Note: the PDK is modified. The flow below ran on ASAP7 with modified .lib files, in which the cells' delays, pin capacitances and power were randomly rescaled. The results are therefore not those of the original ASAP7. The other PDK files (.lef, .gds, wire RC) are unchanged.

[src/rtl/fifo_pkg.sv]
// -----------------------------------------------------------------------------
// fifo_pkg
// Shared definitions for the FIFO byte reader:
//   DataWidthDefault - default FIFO word width in bits
//   bytes_per_word() - bytes emitted per popped word
//   byte_idx_width() - width of the byte index register (never below 1 bit)
//   state_t          - reader state: IDLE (no word held) / SEND (bytes pending)
// -----------------------------------------------------------------------------
package fifo_pkg;

  localparam int DataWidthDefault = 32;

  function automatic int bytes_per_word(input int data_width);
    return data_width / 8;
  endfunction

  // A one-byte word still needs a (constant-zero) index register.
  function automatic int byte_idx_width(input int bytes);
    return (bytes > 1) ? $clog2(bytes) : 1;
  endfunction

  typedef enum logic {
    IDLE = 1'b0,
    SEND = 1'b1
  } state_t;

endpackage

[src/rtl/fifo_byte_reader_if.sv]
// -----------------------------------------------------------------------------
// fifo_byte_reader_if
// Bundles the FIFO read side and the byte stream side of the reader.
//   empty     - FIFO empty flag (from FIFO)
//   readData  - FIFO head word, first-word-fall-through (from FIFO)
//   readEn    - FIFO pop strobe (from reader)
//   outValid  - output byte valid (from reader)
//   outReady  - downstream accepts byte (from sink)
//   outData   - current output byte (from reader)
//   outLast   - final byte of the current word (from reader)
//   wordCnt   - words popped, modulo 2^16 (from reader)
// Modports: master = the reader itself, slave = its environment.
// -----------------------------------------------------------------------------
interface fifo_byte_reader_if
  import fifo_pkg::*;
#(
  parameter int DataWidth = DataWidthDefault
);

  logic                 empty;
  logic [DataWidth-1:0] readData;
  logic                 readEn;
  logic                 outValid;
  logic                 outReady;
  logic [7:0]           outData;
  logic                 outLast;
  logic [15:0]          wordCnt;

  modport master (
    input  empty,
    input  readData,
    input  outReady,
    output readEn,
    output outValid,
    output outData,
    output outLast,
    output wordCnt
  );

  modport slave (
    output empty,
    output readData,
    output outReady,
    input  readEn,
    input  outValid,
    input  outData,
    input  outLast,
    input  wordCnt
  );

endinterface

[src/rtl/fifo_byte_reader.sv]
// -----------------------------------------------------------------------------
// fifo_byte_reader
// Pops words from a first-word-fall-through FIFO and streams them out one byte
// per handshake, least-significant byte first. A new word is popped in the
// same cycle as the last-byte handshake when the FIFO is not empty, so with
// outReady held high the stream runs at one byte per cycle with no bubbles.
// Ports:
//   clk - sole clock, rising edge
//   rst - asynchronous, active-high reset; drops any partially sent word
//   bus - fifo_byte_reader_if.master (FIFO read side + byte stream + wordCnt)
// -----------------------------------------------------------------------------
module fifo_byte_reader
  import fifo_pkg::*;
#(
  parameter int DataWidth    = DataWidthDefault,
  parameter int BytesPerWord = bytes_per_word(DataWidth)
) (
  input  logic                clk,
  input  logic                rst,
  fifo_byte_reader_if.master  bus
);

  localparam int              IdxW    = byte_idx_width(BytesPerWord);
  localparam logic [IdxW-1:0] LastIdx = IdxW'(BytesPerWord - 1);

  state_t               r_state;
  state_t               w_state_next;
  logic [IdxW-1:0]      r_byte_idx;
  logic [IdxW-1:0]      w_byte_idx_next;
  logic [DataWidth-1:0] r_hold;
  logic [DataWidth-1:0] w_hold_next;
  logic [15:0]          r_word_cnt;
  logic [15:0]          w_word_cnt_next;

  logic w_out_valid;
  logic w_last;
  logic w_handshake;
  logic w_pop;

  assign w_out_valid = (r_state == SEND);
  assign w_last      = w_out_valid && (r_byte_idx == LastIdx);
  assign w_handshake = w_out_valid && bus.outReady;

  // Pop when nothing is held, or when the last byte is leaving this cycle.
  // rst gates the strobe combinationally so the FIFO is never popped while
  // the reader is held in reset.
  assign w_pop = !rst && !bus.empty &&
                 ((r_state == IDLE) || (w_handshake && w_last));

  // Next-state / datapath process
  always_comb begin
    w_state_next    = r_state;
    w_byte_idx_next = r_byte_idx;
    w_hold_next     = r_hold;
    w_word_cnt_next = r_word_cnt;

    if (w_pop) begin
      // Covers both the fill from IDLE and the back-to-back refill.
      w_state_next    = SEND;
      w_byte_idx_next = '0;
      w_hold_next     = bus.readData;
      w_word_cnt_next = r_word_cnt + 16'd1;
    end else if (w_handshake) begin
      if (w_last) begin
        w_state_next    = IDLE;
        w_byte_idx_next = '0;
      end else begin
        w_byte_idx_next = r_byte_idx + IdxW'(1);
      end
    end
  end

  // State register process
  always_ff @(posedge clk or posedge rst) begin
    if (rst) begin
      r_state    <= IDLE;
      r_byte_idx <= '0;
      r_hold     <= '0;
      r_word_cnt <= '0;
    end else begin
      r_state    <= w_state_next;
      r_byte_idx <= w_byte_idx_next;
      r_hold     <= w_hold_next;
      r_word_cnt <= w_word_cnt_next;
    end
  end

  // Byte select straight off the hold register. A one-byte word has nothing
  // to select, so it bypasses the part-select.
  generate
    if (BytesPerWord == 1) begin : g_single_byte
      assign bus.outData = r_hold[7:0];
    end else begin : g_multi_byte
      assign bus.outData = r_hold[{r_byte_idx, 3'b000} +: 8];
    end
  endgenerate

  assign bus.readEn   = w_pop;
  assign bus.outValid = w_out_valid;
  assign bus.outLast  = w_last;
  assign bus.wordCnt  = r_word_cnt;

endmodule

[src/flat_wrapper.sv]
// flat-port wrapper written by rule: the top's interface ports become plain ports
module fifo_byte_reader_flat import fifo_pkg::*;
#(
  parameter int DataWidth    = DataWidthDefault,
  parameter int BytesPerWord = bytes_per_word(DataWidth)
)
  (clk, rst, bus_empty, bus_readData, bus_outReady, bus_readEn, bus_outValid, bus_outData, bus_outLast, bus_wordCnt);
  fifo_byte_reader_if #(.DataWidth(DataWidth)) bus_i ();
  input  logic clk;
  input  logic rst;
  input wire logic [$bits(bus_i.empty)-1:0] bus_empty;
  input wire logic [$bits(bus_i.readData)-1:0] bus_readData;
  input wire logic [$bits(bus_i.outReady)-1:0] bus_outReady;
  output wire logic [$bits(bus_i.readEn)-1:0] bus_readEn;
  output wire logic [$bits(bus_i.outValid)-1:0] bus_outValid;
  output wire logic [$bits(bus_i.outData)-1:0] bus_outData;
  output wire logic [$bits(bus_i.outLast)-1:0] bus_outLast;
  output wire logic [$bits(bus_i.wordCnt)-1:0] bus_wordCnt;
  assign bus_i.empty = bus_empty;
  assign bus_i.readData = bus_readData;
  assign bus_i.outReady = bus_outReady;
  assign bus_readEn = bus_i.readEn;
  assign bus_outValid = bus_i.outValid;
  assign bus_outData = bus_i.outData;
  assign bus_outLast = bus_i.outLast;
  assign bus_wordCnt = bus_i.wordCnt;
  fifo_byte_reader #(.DataWidth(DataWidth), .BytesPerWord(BytesPerWord)) u_core (.clk(clk), .rst(rst), .bus(bus_i));
endmodule
[config.mk]
export PLATFORM = asap7
export DESIGN_NAME = fifo_byte_reader_flat
export DESIGN_NICKNAME = d
export VERILOG_FILES = /design/src/rtl/fifo_pkg.sv /design/src/rtl/fifo_byte_reader_if.sv /design/src/rtl/fifo_byte_reader.sv /design/src/flat_wrapper.sv
export SDC_FILE = /design/constraint.sdc
export NUM_CORES = 1
export LEC_CHECK = 0
export BUFFER_PORTS_ARGS = -buffer_cell BUFx4_ASAP7_75t_R
export CORE_ASPECT_RATIO = 1.75
export CORE_MARGIN = 1
export CORE_UTILIZATION = 56
export CORNER = TC
export DETAILED_ROUTE_END_ITERATION = 8
export GPL_TIMING_DRIVEN = 1
export PLACE_DENSITY = 0.82
export SLEW_MARGIN = 20
export SYNTH_ARGS = -nofsm -noshare
export SYNTH_HDL_FRONTEND = slang
export SYNTH_SLANG_ARGS = --single-unit
export TC_NLDM_LIB_FILES = /design/modified/asap7sc7p5t_AO_RVT_TT_nldm_211120.lib /design/modified/asap7sc7p5t_INVBUF_RVT_TT_nldm_220122.lib /design/modified/asap7sc7p5t_OA_RVT_TT_nldm_211120.lib /design/modified/asap7sc7p5t_SIMPLE_RVT_TT_nldm_211120.lib /design/modified/asap7sc7p5t_SEQ_RVT_TT_nldm_220123.lib
[constraint.sdc]
# times in ps, capacitances in fF
create_clock -name clk -period 405 [get_ports clk]
set_input_delay 81 -clock clk [delete_from_list [all_inputs] [get_ports clk]]
set_output_delay 81 -clock clk [all_outputs]
set_load 3 [all_outputs]
[asap7_excerpts/config.mk]
# Excerpt of asap7/config.mk
# The design's config.mk overrides what is set with ?=.
export DONT_USE_CELLS          = *x1p*_ASAP7* *xp*_ASAP7*
export DONT_USE_CELLS          += SDF* ICG*
export IO_PLACER_H             ?= M4
export IO_PLACER_V             ?= M5
export PLACE_DENSITY ?= 0.60
export MIN_ROUTING_LAYER       ?= M2
export MIN_CLK_ROUTING_LAYER   ?= M4
export MAX_ROUTING_LAYER       ?= M7
[asap7_excerpts/tech.lef]
# Excerpt of asap7/lef/asap7_tech_1x_201209.lef
LAYER M2
  TYPE ROUTING ;
  DIRECTION HORIZONTAL ;
  WIDTH 0.018 ;
  PITCH 0.045 0.036 ;
END M2
LAYER M3
  TYPE ROUTING ;
  DIRECTION VERTICAL ;
  PITCH 0.036 ;
  WIDTH 0.018 ;
END M3
LAYER M4
  TYPE ROUTING ;
  DIRECTION HORIZONTAL ;
  PITCH 0.048 ;
  WIDTH 0.024 ;
END M4
LAYER M5
  TYPE ROUTING ;
  DIRECTION VERTICAL ;
  PITCH 0.048 ;
  WIDTH 0.024 ;
END M5
LAYER M6
  TYPE ROUTING ;
  DIRECTION HORIZONTAL ;
  PITCH 0.064 ;
  WIDTH 0.032 ;
END M6
LAYER M7
  TYPE ROUTING ;
  DIRECTION VERTICAL ;
  PITCH 0.064 ;
  WIDTH 0.032 ;
  TYPE ROUTING ;
  DIRECTION VERTICAL ;
END M7
# Excerpt of asap7/lef/asap7sc7p5t_28_R_1x_220121a.lef
SITE asap7sc7p5t
  CLASS CORE ;
  SIZE 0.054 BY 0.270 ;
END asap7sc7p5t
[asap7_excerpts/setRC.tcl]
# Excerpt of asap7/setRC.tcl
# kohm/um and fF/um, for estimates until the routed wires are extracted.
set_layer_rc -layer M2 -resistance 4.62311E-02 -capacitance 1.84542E-01
set_layer_rc -layer M3 -resistance 3.63251E-02 -capacitance 1.53955E-01
set_layer_rc -layer M4 -resistance 2.03083E-02 -capacitance 1.89434E-01
set_layer_rc -layer M5 -resistance 1.93005E-02 -capacitance 1.71593E-01
set_layer_rc -layer M6 -resistance 1.18619E-02 -capacitance 1.76146E-01
set_layer_rc -layer M7 -resistance 1.25311E-02 -capacitance 1.47030E-01
set_wire_rc -signal -resistance 3.23151E-02 -capacitance 1.73323E-01
set_wire_rc -clock -resistance 5.13971E-02 -capacitance 1.44549E-01
[asap7_excerpts/modified/cells.lib]
/* Modified .lib (not the original ASAP7 values) */
/* Excerpt of the modified library that the flow read. Cells: for some kinds of gate, the type with
   the most instances after synthesis of run 1. It also covers part of the worst setup path after
   synthesis of run 1. Delay tables are given for some arcs of that path, cut to the rows and
   columns near its slews and loads. Where several tables fit an arc's edges, the slowest sets its
   delay; tables that set no delay on this path are left out. Further tables are examples, with
   their first few index points only. All files have the units and conditions of the first.
   Everything else is left out. */
/* /design/modified/asap7sc7p5t_AO_RVT_TT_nldm_211120.lib (modified) */
library (asap7sc7p5t_AO_RVT_TT_nldm_211120) {
  delay_model : table_lookup;
  capacitive_load_unit (1,ff);
  leakage_power_unit : "1pW";
  time_unit : "1ps";
  voltage_unit : "1V";
  input_threshold_pct_fall : 50;
  input_threshold_pct_rise : 50;
  nom_voltage : 0.7;
  output_threshold_pct_fall : 50;
  output_threshold_pct_rise : 50;
  slew_lower_threshold_pct_fall : 10;
  slew_lower_threshold_pct_rise : 10;
  slew_upper_threshold_pct_fall : 90;
  slew_upper_threshold_pct_rise : 90;
  lu_table_template (delay_template_7x7_x1) {
    variable_1 : input_net_transition;
    variable_2 : total_output_net_capacitance;
  }
  power_lut_template (power_template_7x7_x1) {
    variable_1 : input_transition_time;
    variable_2 : total_output_net_capacitance;
  }
  cell (AO21x1_ASAP7_75t_R) {
    area : 0.08748;
    leakage_power () {
      value : 143.173;
    }
    pin (Y) {
      direction : output;
      function : "(A1 * A2) + (B)";
      timing () {
        related_pin : "A1";
        timing_sense : positive_unate;
        timing_type : combinational;
        cell_rise (delay_template_7x7_x1) {
          index_1 ("5, 10, 20");
          index_2 ("0.72, 1.44");
          values ( \
            "18.6796, 22.346", \
            "19.9208, 23.5854", \
            "22.2008, 25.8692" \
          );
        }
      }
      internal_power () {
        related_pin : "B";
        when : "(!A1 * !A2)";
        rise_power (power_template_7x7_x1) {
          index_1 ("5, 10");
          index_2 ("0.72, 1.44");
          values ( \
            "0.0697397, 0.0725369", \
            "0.0668693, 0.0695085" \
          );
        }
      }
    }
    pin (A1) {
      direction : input;
      capacitance : 0.43926;
    }
    pin (A2) {
      direction : input;
      capacitance : 0.450316;
    }
    pin (B) {
      direction : input;
      capacitance : 0.450882;
    }
  }
}
/* /design/modified/asap7sc7p5t_INVBUF_RVT_TT_nldm_220122.lib (modified) */
library (asap7sc7p5t_INVBUF_RVT_TT_nldm_211120) {
  lu_table_template (delay_template_7x7_x1) {
    variable_1 : input_net_transition;
    variable_2 : total_output_net_capacitance;
  }
  cell (BUFx2_ASAP7_75t_R) {
    area : 0.0729;
    leakage_power () {
      value : 189.632;
    }
    pin (Y) {
      direction : output;
      function : "A";
      timing () {
        related_pin : "A";
        timing_sense : positive_unate;
        timing_type : combinational;
        cell_rise (delay_template_7x7_x1) {
          index_1 ("5, 10");
          index_2 ("1.44, 2.88, 5.76");
          values ( \
            "13.8827, 16.6007, 21.4986", \
            "15.3399, 18.0009, 22.9885" \
          );
        }
      }
    }
    pin (A) {
      direction : input;
      capacitance : 0.507565;
    }
  }
  cell (INVx1_ASAP7_75t_R) {
    area : 0.04374;
    leakage_power () {
      value : 56.2747;
    }
    pin (Y) {
      direction : output;
      function : "!A";
      timing () {
        related_pin : "A";
        timing_sense : negative_unate;
        timing_type : combinational;
        cell_rise (delay_template_7x7_x1) {
          index_1 ("5, 10");
          index_2 ("0.72, 1.44, 2.88");
          values ( \
            "6.63086, 9.4476, 14.9525", \
            "8.35139, 11.1513, 16.6204" \
          );
        }
      }
    }
    pin (A) {
      direction : input;
      capacitance : 0.731515;
    }
  }
}
/* /design/modified/asap7sc7p5t_OA_RVT_TT_nldm_211120.lib (modified) */
library (asap7sc7p5t_OA_RVT_TT_nldm_211120) {
  lu_table_template (delay_template_7x7_x1) {
    variable_1 : input_net_transition;
    variable_2 : total_output_net_capacitance;
  }
  power_lut_template (power_template_7x7_x1) {
    variable_1 : input_transition_time;
    variable_2 : total_output_net_capacitance;
  }
  cell (OA21x2_ASAP7_75t_R) {
    area : 0.10206;
    leakage_power () {
      value : 120.919;
    }
    pin (Y) {
      direction : output;
      function : "(A1 * B) + (A2 * B)";
      timing () {
        related_pin : "A1";
        timing_sense : positive_unate;
        timing_type : combinational;
        cell_rise (delay_template_7x7_x1) {
          index_1 ("5, 10");
          index_2 ("1.44, 2.88");
          values ( \
            "21.4556, 25.207", \
            "23.0026, 26.7514" \
          );
        }
      }
      internal_power () {
        related_pin : "B";
        when : "(!A1 * A2)";
        rise_power (power_template_7x7_x1) {
          index_1 ("5, 10, 20");
          index_2 ("1.44, 2.88");
          values ( \
            "0.111561, 0.116952", \
            "0.109182, 0.114411", \
            "0.106495, 0.108915" \
          );
        }
      }
    }
    pin (A1) {
      direction : input;
      capacitance : 0.63234;
    }
    pin (A2) {
      direction : input;
      capacitance : 0.666776;
    }
    pin (B) {
      direction : input;
      capacitance : 0.652826;
    }
  }
}
/* /design/modified/asap7sc7p5t_SIMPLE_RVT_TT_nldm_211120.lib (modified) */
library (asap7sc7p5t_SIMPLE_RVT_TT_nldm_211120) {
  lu_table_template (delay_template_7x7_x1) {
    variable_1 : input_net_transition;
    variable_2 : total_output_net_capacitance;
  }
  cell (AND2x2_ASAP7_75t_R) {
    area : 0.08748;
    leakage_power () {
      value : 181.241;
    }
    pin (Y) {
      direction : output;
      function : "(A * B)";
      timing () {
        related_pin : "A";
        timing_sense : positive_unate;
        timing_type : combinational;
        cell_rise (delay_template_7x7_x1) {
          index_1 ("5, 10, 20");
          index_2 ("1.44, 2.88, 5.76");
          values ( \
            "20.7989, 24.6342, 31.2977", \
            "22.0954, 25.9191, 32.6082", \
            "24.5663, 28.3835, 35.0556" \
          );
        }
      }
    }
    pin (A) {
      direction : input;
      capacitance : 0.521992;
    }
    pin (B) {
      direction : input;
      capacitance : 0.568428;
    }
  }
  cell (NAND2x1_ASAP7_75t_R) {
    area : 0.08748;
    leakage_power () {
      value : 87.5861;
    }
    pin (Y) {
      direction : output;
      function : "(!A) + (!B)";
      timing () {
        related_pin : "A";
        timing_sense : negative_unate;
        timing_type : combinational;
        cell_rise (delay_template_7x7_x1) {
          index_1 ("5, 10, 20");
          index_2 ("0.72, 1.44");
          values ( \
            "10.7922, 13.875", \
            "12.5762, 15.7602", \
            "16.3807, 19.5047" \
          );
        }
      }
    }
    pin (A) {
      direction : input;
      capacitance : 0.950576;
    }
    pin (B) {
      direction : input;
      capacitance : 0.950718;
    }
  }
  cell (NOR2x1_ASAP7_75t_R) {
    area : 0.08748;
    leakage_power () {
      value : 75.4978;
    }
    pin (Y) {
      direction : output;
      function : "(!A * !B)";
      timing () {
        related_pin : "A";
        timing_sense : negative_unate;
        timing_type : combinational;
        cell_rise (delay_template_7x7_x1) {
          index_1 ("5, 10, 20");
          index_2 ("0.72, 1.44");
          values ( \
            "7.59685, 9.89336", \
            "8.8276, 11.1422", \
            "10.7817, 13.3573" \
          );
        }
      }
    }
    pin (A) {
      direction : input;
      capacitance : 1.1816;
    }
    pin (B) {
      direction : input;
      capacitance : 1.20027;
    }
  }
  cell (OR2x6_ASAP7_75t_R) {
    area : 0.17496;
    pin (Y) {
      direction : output;
      function : "(A) + (B)";
      timing () {
        related_pin : "A";
        timing_sense : positive_unate;
        timing_type : combinational;
        cell_fall (delay_template_7x7_x1) {
          index_1 ("20, 40, 80");
          index_2 ("2.88, 5.76");
          values ( \
            "38.875, 42.594", \
            "47.408, 51.1066", \
            "60.1353, 64.0329" \
          );
        }
      }
    }
    pin (A) {
      direction : input;
      capacitance : 1.01676;
    }
    pin (B) {
      direction : input;
      capacitance : 1.00292;
    }
  }
  cell (OR4x1_ASAP7_75t_R) {
    area : 0.10206;
    pin (Y) {
      direction : output;
      function : "(A) + (B) + (C) + (D)";
      timing () {
        related_pin : "B";
        timing_sense : positive_unate;
        timing_type : combinational;
        cell_fall (delay_template_7x7_x1) {
          index_1 ("20, 40, 80");
          index_2 ("0.72, 1.44, 2.88");
          values ( \
            "49.1726, 54.5015, 63.1402", \
            "55.2517, 60.5627, 69.2545", \
            "64.7008, 70.2968, 79.2414" \
          );
        }
      }
    }
    pin (A) {
      direction : input;
      capacitance : 0.596175;
    }
    pin (B) {
      direction : input;
      capacitance : 0.551855;
    }
    pin (C) {
      direction : input;
      capacitance : 0.547777;
    }
    pin (D) {
      direction : input;
      capacitance : 0.567232;
    }
  }
  cell (OR5x1_ASAP7_75t_R) {
    area : 0.11664;
    leakage_power () {
      value : 85.2725;
    }
    pin (Y) {
      direction : output;
      function : "(A) + (B) + (C) + (D) + (E)";
      timing () {
        related_pin : "E";
        timing_sense : positive_unate;
        timing_type : combinational;
        cell_fall (delay_template_7x7_x1) {
          index_1 ("5, 10, 20");
          index_2 ("1.44, 2.88");
          values ( \
            "65.4814, 74.971", \
            "66.8768, 76.4213", \
            "69.3526, 78.8892" \
          );
        }
      }
    }
    pin (A) {
      direction : input;
      capacitance : 0.516661;
    }
    pin (B) {
      direction : input;
      capacitance : 0.469667;
    }
    pin (C) {
      direction : input;
      capacitance : 0.468006;
    }
    pin (D) {
      direction : input;
      capacitance : 0.468636;
    }
    pin (E) {
      direction : input;
      capacitance : 0.505944;
    }
  }
  cell (TIEHIx1_ASAP7_75t_R) {
    area : 0.04374;
    leakage_power () {
      value : 0.57871;
    }
    pin (H) {
      direction : output;
      function : "1";
    }
  }
  cell (XNOR2x1_ASAP7_75t_R) {
    area : 0.17496;
    pin (Y) {
      direction : output;
      function : "(A * B) + (!A * !B)";
      timing () {
        related_pin : "B";
        timing_sense : negative_unate;
        timing_type : combinational;
        when : "!A";
        cell_rise (delay_template_7x7_x1) {
          index_1 ("10, 20, 40");
          index_2 ("0.72, 1.44");
          values ( \
            "14.9536, 18.7568", \
            "18.1652, 22.2283", \
            "22.8093, 27.6351" \
          );
        }
      }
    }
    pin (A) {
      direction : input;
      capacitance : 1.61073;
    }
    pin (B) {
      direction : input;
      capacitance : 1.60733;
    }
  }
  cell (XNOR2x2_ASAP7_75t_R) {
    area : 0.16038;
    leakage_power () {
      value : 189.23;
    }
    pin (Y) {
      direction : output;
      function : "(A * B) + (!A * !B)";
    }
    pin (A) {
      direction : input;
      capacitance : 1.03101;
    }
    pin (B) {
      direction : input;
      capacitance : 0.996769;
    }
  }
}
/* /design/modified/asap7sc7p5t_SEQ_RVT_TT_nldm_220123.lib (modified) */
library (asap7sc7p5t_SEQ_RVT_TT_nldm_220123) {
  lu_table_template (delay_template_7x7) {
    variable_1 : input_net_transition;
    variable_2 : total_output_net_capacitance;
  }
  power_lut_template (passive_power_template_7x1) {
    variable_1 : input_transition_time;
  }
  cell (DFFASRHQNx1_ASAP7_75t_R) {
    area : 0.37908;
    leakage_power () {
      value : 317.411;
    }
    pin (QN) {
      direction : output;
      function : "IQN";
      timing () {
        related_pin : "CLK";
        timing_sense : non_unate;
        timing_type : rising_edge;
        cell_fall (delay_template_7x7) {
          index_1 ("5, 10");
          index_2 ("2.88, 5.76");
          values ( \
            "68.5604, 82.2582", \
            "70.3243, 84.022" \
          );
        }
      }
    }
    pin (CLK) {
      direction : input;
      capacitance : 0.449012;
      internal_power () {
        when : "(!D * !RESETN * !SETN * !QN)";
        rise_power (passive_power_template_7x1) {
          index_1 ("5, 10");
          values ( \
            "0.162879, 0.161106" \
          );
        }
      }
    }
    pin (D) {
      direction : input;
      capacitance : 0.544829;
    }
    pin (RESETN) {
      direction : input;
      capacitance : 0.717596;
    }
    pin (SETN) {
      direction : input;
      capacitance : 1.04707;
    }
    ff (IQN,IQNN) {
      clear : "!SETN";
      clocked_on : "CLK";
      next_state : "!D";
      preset : "!RESETN";
    }
  }
}
The following results are with the modified .lib, not the original.
Yosys cells after proc, flatten, opt, wreduce, memory -nomap -nowiden
Cells that the tools add are included.
Widths: inputs -> output; s select.
{ "word_totals": {"register_bits": 51, "output_inout_bits": 27, "word_cells": 26} }
{ "classes": {"n_addsub": 2, "eq_ne": 1, "shifts": 1, "mux": 6, "bitwise_logic": 1, "reduce_logical": 11} }
{ "ops": {"columns": ["cell", "n"], "rows": [
  ["$shiftx 32x6->8", 1],
  ["$add 16x1->16 const B", 1],
  ["$mux 2", 3],
  ["$logic_and 1x1->1", 5],
  ["$reduce_bool 2->1", 2],
  ["$mux 1", 3],
  ["$add 2x1->2 const B", 1],
  ["$eq 2x2->1 const B", 1],
  ["$logic_not 1->1", 2],
  ["$reduce_and 2->1", 1],
  ["$logic_or 1x1->1", 1],
  ["$not 1->1", 1]
]} }

Depth between registers and ports, before layout
Gate-level depths: netlist of run 1.
{ "logic_depth": {"ltp_word": 7, "mapped_depth": 8} }

Least setup slack after synthesis of run 1
Ideal clock, no wire load.
{ "synth_path": {"path_type": "register to register", "startpoint": "register u_core.r_word_cnt[1] (netlist: u_core.bus.wordCnt[1])", "endpoint": "register u_core.r_word_cnt[10] (netlist: u_core.bus.wordCnt[10])", "arrival_time_ps": 276.5, "setup_slack_ps": 101.0, "path_stages_with_launch": 5, "path_buffers": 0, "synth_period_minus_slack_ps": 304.0, "path_cell_list": "DFFASRHQNx1 -> OR4x1 -> OR2x6 -> OR5x1 -> XNOR2x1"} }
{ "synth_via": {"elab_chain_len": 1} }
{ "synth_lines": {"columns": ["item", "line_no", "source"], "rows": [
  ["start, declared", "fifo_byte_reader.sv:32", "logic [15:0] r_word_cnt;"],
  ["start signal, assigned", "fifo_byte_reader.sv:84", "r_word_cnt <= w_word_cnt_next;"],
  ["$add 16x1->16", "fifo_byte_reader.sv:62", "w_word_cnt_next = r_word_cnt + 16'd1;"]
]} }
Every way passes these cells.
A chain may end at the register's enable or synchronous reset.

Final worst setup path of run 1
{ "layout_path": {"startpoint": "register u_core.r_byte_idx[1]", "endpoint": "output bus_readEn"} }
{ "layout_via": {"elab_chain_len": 5} }
{ "layout_lines": {"columns": ["item", "line_no", "source"], "rows": [
  ["start, declared", "fifo_byte_reader.sv:28", "logic [IdxW-1:0] r_byte_idx;"],
  ["start signal, assigned", "fifo_byte_reader.sv:82", "r_byte_idx <= w_byte_idx_next;"],
  ["$eq 2x2->1", "fifo_byte_reader.sv:41", "assign w_last = w_out_valid && (r_byte_idx == LastIdx);"],
  ["$logic_and 1x1->1", "fifo_byte_reader.sv:41", null],
  ["$logic_and 1x1->1", "fifo_byte_reader.sv:48", "((r_state == IDLE) || (w_handshake && w_last));"],
  ["$logic_or 1x1->1", "fifo_byte_reader.sv:48", null],
  ["$logic_and 1x1->1", "fifo_byte_reader.sv:47", "assign w_pop = !rst && !bus.empty &&"],
  ["end, declared", "flat_wrapper.sv:14", "output wire logic [$bits(bus_i.readEn)-1:0] bus_readEn;"]
]} }
Every way passes these cells.

Use of the excerpt's cells after synthesis of run 1
{ "synth_cells_by_type": {"columns": ["cell_type", "n", "total_area_um2"], "rows": [
  ["DFFASRHQNx1", 51, 19.333],
  ["INVx1", 38, 1.662],
  ["AO21x1", 35, 3.062],
  ["OA21x2", 33, 3.368],
  ["BUFx2", 17, 1.239],
  ["NOR2x1", 12, 1.050],
  ["XNOR2x2", 11, 1.764],
  ["NAND2x1", 11, 0.962],
  ["OR5x1", 9, 1.050],
  ["XNOR2x1", 4, 0.700],
  ["OR4x1", 4, 0.408],
  ["AND2x2", 2, 0.175],
  ["OR2x6", 1, 0.175],
  ["TIEHIx1", 1, 0.044],
  ["other types (11)", 40, 4.461],
  ["total", 269, 39.453]
]} }

Worst setup path after synthesis of run 1, arc by arc
Ideal clock, no wire load.
{ "synth_launch": {"path_type": "register to register", "launch_clock_arrival_ps": 0.0} }
{ "synth_path_arcs": {"columns": ["cell_type", "arc", "edge_in_out", "input_transition_ps", "fanout", "load_cap_fF", "cell_delay_ps"], "rows": [
  ["DFFASRHQNx1", "CLK -> QN", "rise -> fall", 0.0, 6, 3.81, 71.2],
  ["OR4x1", "B -> Y", "fall -> fall", 44.9, 3, 2.75, 69.7],
  ["OR2x6", "A -> Y", "fall -> fall", 36.9, 6, 3.30, 46.6],
  ["OR5x1", "E -> Y", "fall -> fall", 16.1, 1, 1.61, 69.5],
  ["XNOR2x1", "B -> Y", "fall -> rise", 30.4, 1, 0.54, 19.5]
]} }
{ "synth_capture": {"arrival_time_ps": 276.5, "required_ps": 377.5, "setup_slack_ps": 101.0} }

The following results are with the modified .lib, not the original.
==> results.md, run 1 <==
Die:
- For this design the top-level I/O count stands at between 60 and 70.
- The die covers ~110 um2.
- The initial standard-cell utilization of the core is 57.82%.
- The number of placement rows is 40.
- Measured along the x axis, the die boundary spans ~8.3 um.
- The die is about 13 um tall.
- The core box area is roughly 68 um2.

Timing:
- The shortest period the worst path allows is approximately 360 ps.
- The achievable clock frequency is ~2.8 GHz.
- The number of setup violations in the final report is 0.
- The number of hold violations in the final report is 0.
- The portion of the clock cycle consumed by the worst path in the final layout is ~88%.
- The post-route worst setup slack is between 40 and 50 ps.
- The worst clock skew is about 3.7 ps.
- Setup repair after global routing left no endpoint under its margin.
- Setup total negative slack on the finished layout was measured at 0 ps.
- For the pin with the worst max-slew slack, the measured transition is approximately 210 ps.
- The worst relative slew slack is 32.86%.
- The max-slew violation count came to 0.

Logic synthesis:
- Sequential cells were found to cover roughly half of the synthesized design area.
- The commonest cells after synthesis are DFFASRHQNx1_ASAP7_75t_R, INVx1_ASAP7_75t_R, AO21x1_ASAP7_75t_R.
- The warning count from the yosys run is 1.
- The most used flip-flop cell after synthesis is DFFASRHQNx1_ASAP7_75t_R.
- After synthesis, the share of flip-flops with an asynchronous set or reset is 100.0%.
- Each instance of the synthesized netlist takes up on average roughly 0.15 um2.
- The cell count after synthesis is 269.
- The cell area after synthesis is between 30 and 40 um2.
- Yosys attributes the largest share of cell area to DFFASRHQNx1_ASAP7_75t_R, OA21x2_ASAP7_75t_R, AO21x1_ASAP7_75t_R, OAI21x1_ASAP7_75t_R, XNOR2x2_ASAP7_75t_R.
- Synthesis inferred 51 register bits.
- The top cell type by total area after synthesis is DFFASRHQNx1_ASAP7_75t_R.
- The count of distinct cell types in the synthesized netlist is 25.
- In this run the biggest area consumer among cell types represents between 40% and 50% of the synthesized area.
- The most frequent cell after synthesis is DFFASRHQNx1_ASAP7_75t_R.

Routing:
- After detailed routing, the number of remaining DRC violations is 0.
- The antenna violation net count after detailed routing is 0.
- The routed design has between 700 and 800 um of wire.
- In the routed layout, each cell is associated on average with a via count of 6.028.
- After detailed routing, the average wire length per cell comes to approximately 1.7 um.
- The count of vias placed by the detailed router is approximately 2800.
- The first-pass detailed-route iteration total is 3.
- The initial DRC count is 24.

Finish:
- The repair_antennas step left the layout with diodes totalling 0.
- The final design utilization is about three quarters.
- The count of cells in the finished layout, fillers not included, comes to roughly 460.
- In the final design database the tool counted around 410 nets.
- In the final layout, the share of cells above drive strength 1 is 36.24%.
- From synthesis to final layout, the design area changed by 27.39%.

GRT:
- The first global-routing pass estimated 1264 um of wire.
- In the global route stage, M2 resource usage came out at about 18%.
- Entering global routing, the biggest net connects between 50 and 60 pins.
- Global routing consumed, over all layers together, about a tenth of the routing resources.
- For this run, global-route usage on M4 was measured as under 10%.
- The most used routing layer is M3.
- The via count of the first global-routing pass is 2693.
- After global routing the overflow that remains totals 0.
- The M3 track demand over resource is a little over a fifth.

Pwr:
- The net switching fraction of the power is 47.94%.
- Combinational cells account for a little under 60% of the total power.
- Per report_power, the sequential group accounts for between 30% and 40% of the total.
- The fraction of power consumed by the clock network is between 10% and 20%.
- The internal power of the cells is about 300 uW.
- In this run the power spent charging and discharging nets is about 280 uW.
- The total leakage power is 39.49 nW.
- The worst voltage drop across the vdd grid is 0.002862 V.
- Power comes to roughly 580 uW.
- Dividing total power by cell area gives a power density of 11630 nW/um2.

Clock network:
- The clock latency reported for the late side of the worst-skew pair is ~47 ps.
- The number of buffers created by CTS is 5.
- The number of H-tree levels is 2.
- After clock tree synthesis, the setup repair step added 0 buffers.
- The sink count of the clock tree is 51.
- Clock tree synthesis selected as its root buffer the cell BUFx4_ASAP7_75t_R.
- The post-cts resize count is 0.
- The maximum buffer depth of the clock tree is 2.
- TritonCTS built the clock tree.
- After clock tree synthesis, the flow added hold-fix buffers numbering 0.
- After clock tree synthesis, the clock-pin slew on the worst setup and hold paths is between 20 and 25 ps.

Worst setup path:
- The highest-delay cell along the critical path is DFFASRHQNx1_ASAP7_75t_R.
- The critical path startpoint category is a flip-flop.
- For this run, the slowest stage of the critical path takes approximately 57 ps.
- Traced cell by cell, the critical path runs through BUFx3 -> NOR2x1 -> AO21x1 -> NAND2x1 -> INVx1 -> BUFx4.
- For the worst setup path, the data arrival time is roughly 270 ps.
- The critical path is of the flip-flop to primary output type.
- The critical path endpoint category is a primary output.
- The endpoint required time on the critical path is 324 ps.
- Of all nets on the critical path, the largest fanout is 35.

Min path:
- The type of the tightest min-delay check is input port to flip-flop.

Place:
- The global placer's final weighted congestion is 0.5781.
- The number of cells in the design after placement is 450.
- Input and output buffers added on the ports amount to 62.
- Summed over all nets, the half-perimeter wirelength after detailed placement is roughly 610 um.
- OpenSTA, run right after detailed placement, puts the worst setup slack at about 79 ps.

Job:
- Max-cap violations in this run came to 0.

Status:
- The flow ran to the end, and the final reports show no timing, DRC or antenna violations.
## per-layer routing
metal	routed length, um	up-vias
M5	34	0
M3	441	163
M7	0	-
M2	235	1501
M4	70	38
M6	0	0
M1	-	1059
## sequential cells by signal, summed over array words and instances, names as in the netlist
signal / flops
u_core.r_hold: 32
u_core.r_byte_idx: 2
u_core.bus.wordCnt: 16
u_core.bus.outValid: 1
## placed cells by master, fill, tap and decap left out, drive strengths merged
cell type,netlist,layout
AO21,35,35
BUF,18,76
DFFASRHQN,51,51
OR2,4,4
NAND2,11,11
OAI21,16,16
OR5,9,9
AOI21,1,1
AOI211,1,1
XNOR2,15,15
NOR2,12,12
AND2,2,2
INV,38,39
OR3,6,6
AND3,2,2
OA21,33,33
OA211,8,8
AO32,1,1
OR4,5,5
TIEHI,1,51
## worst paths after layout
kind | cells after the start | to | startpoint | slack [ps]
worst max register to register | 4 | u_core.bus.wordCnt[15]$_DFFE_PP0P_ | u_core.bus.wordCnt[7]$_DFFE_PP0P_ | 89
max in group asynchronous | 2 | u_core.r_hold[6]$_DFFE_PP0P_ | rst | 273
worst min-delay path | 2 | u_core.r_hold[18]$_DFFE_PP0P_ | bus_readData[18] | 57
worst min register to register | 2 | u_core.bus.wordCnt[15]$_DFFE_PP0P_ | u_core.bus.wordCnt[15]$_DFFE_PP0P_ | 71
worst max-delay path | 6 | bus_readEn | u_core.r_byte_idx[1]$_DFFE_PP0P_ | 50
min in group asynchronous | 2 | u_core.bus.wordCnt[5]$_DFFE_PP0P_ | rst | 81
## critical path, delay by kind of cell (launching register included)
family | cells | cell delay [ps]
buf+inv | 3 | 86
flops | 1 | 57
simple gates | 2 | 47
compound gates | 1 | 34
## area by class of cell
cell class,count,area [um2]
inverter,38,1.677
fill,363,17.98
tap,80,2.333
sequential,51,19.33
timing repair buffer,69,6.940
multi-input combinational,161,17.03
clock buffer,7,0.6561
tie,51,2.231
clock inverter,1,0.05832
## cell families (layout without fill, tap and decap cells)
kind of cell           count (synthesis)  in the layout  synth area share, %
other                                  1             51               0.1109
buffers and inverters                 56            115                7.724
AO/OA/AOI/OAI                         95             95                24.43
flip-flops                            51             51                49.00
XOR/XNOR                              15             15                6.245
AND/OR/NAND/NOR                       51             51                12.49
## per-stage QoR
step	hold WS, ps	area, um2
floorplan	72.70	41.64
global placement	71.03	49.54
detailed placement	72.91	49.54
CTS	57.66	50.26
global route	54.85	50.26
finish	57.44	50.26
## power groups by stage
stage                     combinational, mW  clock, mW  sequential (mW)
after detailed placement              0.341          0            0.181
after global placement                0.337          0            0.180
after CTS                             0.342     0.0668            0.178
final                                 0.340     0.0659            0.178
after floorplan                       0.265          0            0.177
after global routing                  0.360     0.0704            0.182
Power figures use the tool's default switching activity.
==> inputs of run 2 (changes only) <==
--- a/config.mk
+++ b/config.mk
@@ -6,7 +6,6 @@
 export NUM_CORES = 1
 export LEC_CHECK = 0
 export BUFFER_PORTS_ARGS = -buffer_cell BUFx4_ASAP7_75t_R
-export CORE_ASPECT_RATIO = 1.75
 export CORE_MARGIN = 1
 export CORE_UTILIZATION = 56
 export CORNER = TC
The following results are with the modified .lib, not the original.
==> run 2 against run 1 <==
  * Largest cell class unchanged
  * Clock-buffer cell count shrank 1
  * Non-clock buffer count shrank 1
  * Combinational power shrank 2%
  * Utilization grew 0.29 points
==> results.md, run 2 (same netlist as run 1, synthesis figures left out) <==
Status:
- Run status: completed (unchanged).

Die:
- The initial standard-cell utilization of the core is 58.57% (was 57.82%).
- The number of placement rows was 30 (was 40).
- The chip height came to 10.39 um (was 13.10 um).
- The top-level port count was 63 (unchanged).
- The x dimension of the die was 10.39 um (was 8.344 um).
- The core box area is 67.36 um2 (was 68.23 um2).
- The area of the die is 108.0 um2 (was 109.3 um2).

Routing:
- The first-pass detailed-route iteration total is 4 (was 3).
- The initial DRC count is 47 (was 24).
- The final routed wire length divided by cell count is 1.716 um (was 1.705 um).
- The detailed-route DRC error count is 0 (unchanged).
- The average vias per placed instance is 6.342 (was 6.028).
- The count of vias placed by the detailed router is 2765 (was 2761).
- The aggregate routed wire length is 748 um (was 781 um).
- The antenna violation net count after detailed routing was 0 (unchanged).

Finish:
- The most common cell after layout, fill and taps aside is BUFx4_ASAP7_75t_R (unchanged).
- The area growth from synthesis to layout came to 26.24% (was 27.39%).
- Commonest non-fill, non-tap cells in the layout: BUFx4_ASAP7_75t_R, DFFASRHQNx1_ASAP7_75t_R, TIEHIx1_ASAP7_75t_R (unchanged).
- The final net count is 412 (was 413).
- The count of fill cells added during filler insertion is 350 (was 363).
- The register area is 19.33 um2 (unchanged).
- The number of antenna diodes was 0 (unchanged).
- The register with the most flip-flops is u_core.r_hold (unchanged).
- The number of flip-flops in the largest register is 32 (unchanged).
- The area of the multi-input gates was 17.03 um2 (unchanged).
- The share of post-route cells with drive strength above 1 is 35.90% (was 36.24%).

Clock network:
- The sink count of the clock tree is 51 (unchanged).
- The clock latency reported for the late side of the worst-skew pair is 45 ps (was 47 ps).
- The clock transition time at the flip-flop clock pins of the worst setup and hold paths is 37 ps (was 22 ps).
- The CTS tree is done (unchanged).
- The hold buffer count at CTS is 0 (unchanged).
- The CTS root buffer is BUFx2_ASAP7_75t_R (was BUFx4_ASAP7_75t_R).
- The post-CTS setup repair buffer count is 0 (unchanged).
- The number of buffers created by CTS is 5 (unchanged).
- The post-cts resize count was 0 (unchanged).
- The maximum buffer depth of the clock tree is 2 (unchanged).
- The number of H-tree levels is 2 (unchanged).

Timing:
- The portion of the clock cycle consumed by the worst path in the final layout was 91.88% (was 87.72%).
- The achievable clock frequency came to 2.687 GHz (was 2.815 GHz).
- The max-slew violation count was 0 (unchanged).
- The worst relative slew slack came to 35.54% (was 32.86%).
- The worst clock skew is 4.716 ps (was 3.712 ps).
- The post-route setup TNS came to 0 ps (unchanged).
- The number of hold violations in the final report came to 0 (unchanged).
- The transition time at the pin with the least slew margin came to 206.3 ps (was 214.9 ps).
- Unrepaired setup endpoints after global routing: no (unchanged).
- The number of setup violations in the final report is 0 (unchanged).
- The post-route worst setup slack came to 32.90 ps (was 49.73 ps).
- The shortest period the worst path allows was 372.1 ps (was 355.3 ps).

Worst setup path:
- The critical path startpoint category is a flip-flop (unchanged).
- The path depth of the worst reg2reg path is 5 (was 4).
- The worst reg-to-reg setup slack was 64 ps (was 89 ps).
- The capture point of the critical path is bus_readEn (unchanged).
- The critical path endpoint category is a primary output (unchanged).
- The endpoint required time on the critical path is 324 ps (about the same).
- The worst flop-to-flop path startpoint is u_core.r_byte_idx[1]$_DFFE_PP0P_ (was u_core.bus.wordCnt[7]$_DFFE_PP0P_).
- The critical path start-end classification is flip-flop to primary output (unchanged).
- The critical path data arrival time is 291 ps (was 274 ps).
- The first element of the critical path is u_core.r_byte_idx[1]$_DFFE_PP0P_ (unchanged).
- The endpoint of the lowest-slack register-to-register path is u_core.bus.wordCnt[3]$_DFFE_PP0P_ (was u_core.bus.wordCnt[15]$_DFFE_PP0P_).
- The maximum fanout along the worst path is 28 (was 35).

GRT:
- The total global routing track utilization is 8.701% (was 9.325%).
- The M4 capacity usage during global routing is 2.513% (was 3.669%).
- The global-route wire length before repair is 1230 um (was 1264 um).
- The maximum number of pins on one net before global-route repair is 52 (unchanged).
- The M3 track demand over resource is 16.73% (was 20.89%).
- The most used routing layer was M2 (was M3).
- The aggregate global routing overflow was 0 (unchanged).
- The via count of the first global-routing pass is 2589 (was 2693).
- The M2 demand-to-capacity share in global routing is 20.56% (was 17.79%).

Min path:
- The type of the tightest min-delay check is input port to flip-flop (unchanged).
- The number of instances on the worst hold path is 2 (unchanged).

Pwr:
- The power density of the placed cells is 11880 nW/um2 (was 11630 nW/um2).
- The total leakage power is 39.95 nW (was 39.49 nW).
- The worst voltage drop across the vdd grid is 0.004088 V (was 0.002862 V).

Place:
- The global placer's final weighted congestion is 0.5368 (was 0.5781).
- The number of port buffers is 62 (unchanged).
- The pre-CTS worst setup slack is 75.97 ps (was 78.62 ps).
- The HPWL reported at the end of detailed placement is 552.3 um (was 605.9 um).

Job:
- The number of max-capacitance violations reported is 0 (unchanged).
[run 2: cell type report]
| cell class | instances | area share (%) |
|---|---|---|
| clock buffer | 6 | 1.610 |
| timing repair buffer | 68 | 13.88 |
| multi-input combinational | 161 | 34.19 |
| sequential | 51 | 38.82 |
| inverter | 38 | 3.367 |
| tap | 60 | 3.513 |
| tie | 51 | 4.479 |
| clock inverter | 1 | 0.1464 |
[run 2: metal layers]
| layer | vias up | routed length, um |
|---|---|---|
| M3 | 165 | 369 |
| M6 | 0 | 0 |
| M4 | 46 | 68 |
| M5 | 0 | 38 |
| M1 | 1058 | - |
| M7 | - | 0 |
| M2 | 1496 | 272 |
[run 2: power by group]
part | leakage [nW] | total, mW | switching [mW] | internal (mW)
logic | 28.4 | 0.334 | 0.187 | 0.147
registers | 10.0 | 0.183 | 0.0479 | 0.135
clock network | 1.55 | 0.0751 | 0.0458 | 0.0293
[run 2: worst min path at each step]
| stage | slack (ps) | from | end |
|---|---|---|---|
| 2_1_floorplan | 73 | u_core.r_hold[11]$_DFFE_PP0P_ | u_core.r_hold[11]$_DFFE_PP0P_ |
| 3_3_place_gp | 70 | u_core.bus.wordCnt[15]$_DFFE_PP0P_ | u_core.bus.wordCnt[15]$_DFFE_PP0P_ |
| 3_5_place_dp | 72 | u_core.bus.wordCnt[15]$_DFFE_PP0P_ | u_core.bus.wordCnt[15]$_DFFE_PP0P_ |
| 4_1_cts | 53 | bus_readData[8] | u_core.r_hold[8]$_DFFE_PP0P_ |
| 5_1_grt | 51 | bus_readData[21] | u_core.r_hold[21]$_DFFE_PP0P_ |
| 6_report | 53 | bus_readData[2] | u_core.r_hold[2]$_DFFE_PP0P_ |
[run 2: stage by stage]
step           std cells  instance area, um2  hold WS, ps  power [mW]  util, %
3_5_place_dp         429               48.93        71.52      0.5192    72.64
6_report             436               49.81        53.21      0.5915    73.94
2_1_floorplan        319               41.64        72.70      0.4425        -
3_3_place_gp         429               48.93        70.18      0.5142    72.64
5_1_grt              436               49.81        50.56      0.6168    73.94
4_1_cts              436               49.81        53.31      0.5925    73.94
[run 2: critical path, cell delays in order (launching register included)]
cell and delay [ps]:
DFFASRHQNx1_ASAP7_75t_R 98, BUFx6f_ASAP7_75t_R 37, NOR2x1_ASAP7_75t_R 19, AO21x1_ASAP7_75t_R 30
NAND2x1_ASAP7_75t_R 19, INVx1_ASAP7_75t_R 14, BUFx4_ASAP7_75t_R 24
==> inputs of run 3 (changes only) <==
--- a/config.mk
+++ b/config.mk
@@ -6,12 +6,14 @@
 export NUM_CORES = 1
 export LEC_CHECK = 0
 export BUFFER_PORTS_ARGS = -buffer_cell BUFx4_ASAP7_75t_R
+export CELL_PAD_IN_SITES_DETAIL_PLACEMENT = 2
+export CELL_PAD_IN_SITES_GLOBAL_PLACEMENT = 2
 export CORE_MARGIN = 1
-export CORE_UTILIZATION = 56
+export CORE_UTILIZATION = 37
 export CORNER = TC
 export DETAILED_ROUTE_END_ITERATION = 8
 export GPL_TIMING_DRIVEN = 1
-export PLACE_DENSITY = 0.82
+export PLACE_DENSITY_LB_ADDON = 0.1
 export SLEW_MARGIN = 20
 export SYNTH_ARGS = -nofsm -noshare
 export SYNTH_HDL_FRONTEND = slang
The following results are with the modified .lib, not the original.
==> run 3 against run 2 <==
  * Clock-buffer cell count is the same
  * Worst setup slack better by 37 ps
  * Critical path depth is 1 lower
  * Clock power increased by 2.7%
  * Sequential power shrank 2%
  * Fmax grew 11%
  * Power increased by 1.0%
  * Sequential share of layout area down 0.40 points
  * Via count is 3.5% higher
  * Hold slack worse by 2.4 ps
  * Design area rose by 1.1%
==> results.md, run 3 (same netlist as run 1, synthesis figures left out) <==
Status:
- Run status: completed (unchanged).

GRT:
- The M3 track demand over resource is 15.27% (was 16.73%).
- The most used routing layer is M2 (unchanged).
- The via count of the first global-routing pass is 2832 (was 2589).
- The aggregate global routing overflow was 0 (unchanged).
- The M4 capacity usage during global routing is 2.460% (was 2.513%).
- The global-route wire length before repair was 1413 um (was 1230 um).
- The total global routing track utilization is 7.465% (was 8.701%).
- The maximum number of pins on one net before global-route repair came to 52 (unchanged).
- The M2 demand-to-capacity share in global routing was 16.56% (was 20.56%).

Die:
- The top-level port count is 63 (unchanged).
- The area of the die is 151.9 um2 (was 108.0 um2).
- The x dimension of the die was 12.33 um (was 10.39 um).
- The initial standard-cell utilization of the core is 38.49% (was 58.57%).
- The number of placement rows is 37 (was 30).
- The core box area was 102.5 um2 (was 67.36 um2).
- The chip height is 12.33 um (was 10.39 um).

Clock network:
- The CTS tree is done (unchanged).
- The post-CTS setup repair buffer count is 0 (unchanged).
- The sink count of the clock tree is 51 (unchanged).
- The clock transition time at the flip-flop clock pins of the worst setup and hold paths is 38 ps (was 37 ps).
- The number of buffers created by CTS is 5 (unchanged).
- The maximum buffer depth of the clock tree is 2 (unchanged).
- The clock latency reported for the late side of the worst-skew pair is 46 ps (was 45 ps).
- The hold buffer count at CTS is 0 (unchanged).
- The post-cts resize count is 0 (unchanged).
- The number of H-tree levels came to 2 (unchanged).
- The CTS root buffer was BUFx2_ASAP7_75t_R (unchanged).

Timing:
- The max-slew violation count was 0 (unchanged).
- The post-route worst hold slack is 50.82 ps (was 53.21 ps).
- The portion of the clock cycle consumed by the worst path in the final layout is 82.65% (was 91.88%).
- The post-route worst setup slack is 70.27 ps (was 32.90 ps).
- The transition time at the pin with the least slew margin is 223.4 ps (was 206.3 ps).
- The worst clock skew is 4.289 ps (was 4.716 ps).
- The worst relative slew slack is 30.18% (was 35.54%).
- The shortest period the worst path allows is 334.7 ps (was 372.1 ps).
- The achievable clock frequency is 2.987 GHz (was 2.687 GHz).
- The number of hold violations in the final report is 0 (unchanged).
- The post-route setup TNS is 0 ps (unchanged).
- Unrepaired setup endpoints after global routing: no (unchanged).
- The number of setup violations in the final report is 0 (unchanged).

Worst setup path:
- The critical path startpoint category is a flip-flop (unchanged).
- The maximum fanout along the worst path is 20 (was 28).
- The worst flop-to-flop path startpoint is u_core.bus.wordCnt[1]$_DFFE_PP0P_ (was u_core.r_byte_idx[1]$_DFFE_PP0P_).
- The endpoint of the lowest-slack register-to-register path is u_core.bus.wordCnt[11]$_DFFE_PP0P_ (was u_core.bus.wordCnt[3]$_DFFE_PP0P_).
- The worst reg-to-reg setup slack is 81 ps (was 64 ps).
- The critical path data arrival time was 254 ps (was 291 ps).
- The critical path start-end classification is flip-flop to primary output (unchanged).
- The path depth of the worst reg2reg path came to 4 (was 5).
- The endpoint required time on the critical path came to 324 ps (about the same).
- The critical path endpoint category is a primary output (unchanged).

Job:
- The number of max-capacitance violations reported was 0 (unchanged).

Pwr:
- The total leakage power is 40.12 nW (was 39.95 nW).
- The worst voltage drop across the vdd grid was 0.003120 V (was 0.004088 V).
- The overall power is 597.4 uW (was 591.5 uW).
- The power density of the placed cells is 11870 nW/um2 (was 11880 nW/um2).

Min path:
- The type of the tightest min-delay check is input port to flip-flop (unchanged).
- The number of instances on the worst hold path came to 2 (unchanged).
- The startpoint of the worst hold path is bus_readData[6] (was bus_readData[2]).
- The worst-case hold path end point is u_core.r_hold[6]$_DFFE_PP0P_ (was u_core.r_hold[2]$_DFFE_PP0P_).

Routing:
- The count of vias placed by the detailed router was 2861 (was 2765).
- The average vias per placed instance came to 6.330 (was 6.342).
- The final routed wire length divided by cell count came to 2.007 um (was 1.716 um).
- The detailed-route DRC error count came to 0 (unchanged).
- The aggregate routed wire length was 907 um (was 748 um).
- The antenna violation net count after detailed routing was 0 (unchanged).
- The initial DRC count is 66 (was 47).
- The first-pass detailed-route iteration total came to 2 (was 4).

Place:
- The HPWL reported at the end of detailed placement is 667.5 um (was 552.3 um).
- The global placer's final weighted congestion is 0.5039 (was 0.5368).
- The area after detailed placement is 49.46 um2 (was 48.93 um2).
- The pre-CTS worst setup slack is 76.73 ps (was 75.97 ps).
- The number of port buffers came to 62 (unchanged).
- The number of cells in the design after placement is 445 (was 429).

Finish:
- The area growth from synthesis to layout is 27.57% (was 26.24%).
- The count of placed standard cells in the final layout, fillers left out is 452 (was 436).
- The final net count is 414 (was 412).
- The number of antenna diodes is 0 (unchanged).
- The count of fill cells added during filler insertion was 666 (was 350).
- The cell area after layout is 50.33 um2 (was 49.81 um2).
- Commonest non-fill, non-tap cells in the layout: BUFx4_ASAP7_75t_R, DFFASRHQNx1_ASAP7_75t_R, TIEHIx1_ASAP7_75t_R (unchanged).
- The most common cell after layout, fill and taps aside is BUFx4_ASAP7_75t_R (unchanged).
- The final design utilization was 49.10% (was 73.94%).
- The share of post-route cells with drive strength above 1 came to 36.24% (was 35.90%).
- The register with the most flip-flops is u_core.r_hold (unchanged).
- The number of flip-flops in the largest register is 32 (unchanged).
## run 3: cell count changes in the layout (fill, tap and decap cells not counted)
cell	before	now
BUFx6f_ASAP7_75t_R	1	0
BUFx3_ASAP7_75t_R	5	8
## run 3: final cells by class
class	instances	area [um2]	share of cell area [%]
Clock inverter	1	0.07290	0.1448
Tap cell	74	2.158	4.287
Multi-Input combinational cell	161	17.03	33.84
Sequential cell	51	19.33	38.41
Clock buffer	6	0.8019	1.593
Tie cell	51	2.231	4.432
Inverter	38	1.677	3.331
Timing Repair Buffer	70	7.028	13.96
## run 3: critical path: stages, from the launching register on
cell	delay, ps
DFFASRHQNx1_ASAP7_75t_R	67
BUFx3_ASAP7_75t_R	35
NAND2x1_ASAP7_75t_R	14
OA211x2_ASAP7_75t_R	38
AO21x1_ASAP7_75t_R	26
BUFx4_ASAP7_75t_R	23
## run 3: worst max path at each step
stage | start | end | slack [ps] | depth (start not counted)
after CTS | u_core.r_byte_idx[1]$_DFFE_PP0P_ | bus_readEn | 68 | 6
final | u_core.r_byte_idx[1]$_DFFE_PP0P_ | bus_outData[6] | 70 | 5
after detailed placement | rst | u_core.bus.wordCnt[10]$_DFFE_PP0P_ | 77 | 5
after floorplan | u_core.bus.wordCnt[1]$_DFFE_PP0P_ | u_core.bus.wordCnt[10]$_DFFE_PP0P_ | 101 | 4
after global placement | rst | u_core.bus.wordCnt[10]$_DFFE_PP0P_ | 78 | 5
after global routing | u_core.r_byte_idx[1]$_DFFE_PP0P_ | bus_readEn | 57 | 6
## run 3: power breakdown
group / internal, mW / switching [mW] / total [mW]
clock: 0.0293 / 0.0478 / 0.0771
sequential: 0.135 / 0.0440 / 0.179
combinational: 0.147 / 0.194 / 0.342
## run 3: metal layers
metal  up-vias  wire [um]
M1        1060          -
M2        1619        365
M3         141        444
M4          41         57
M5           0         40
M6           0          0
M7           -          0
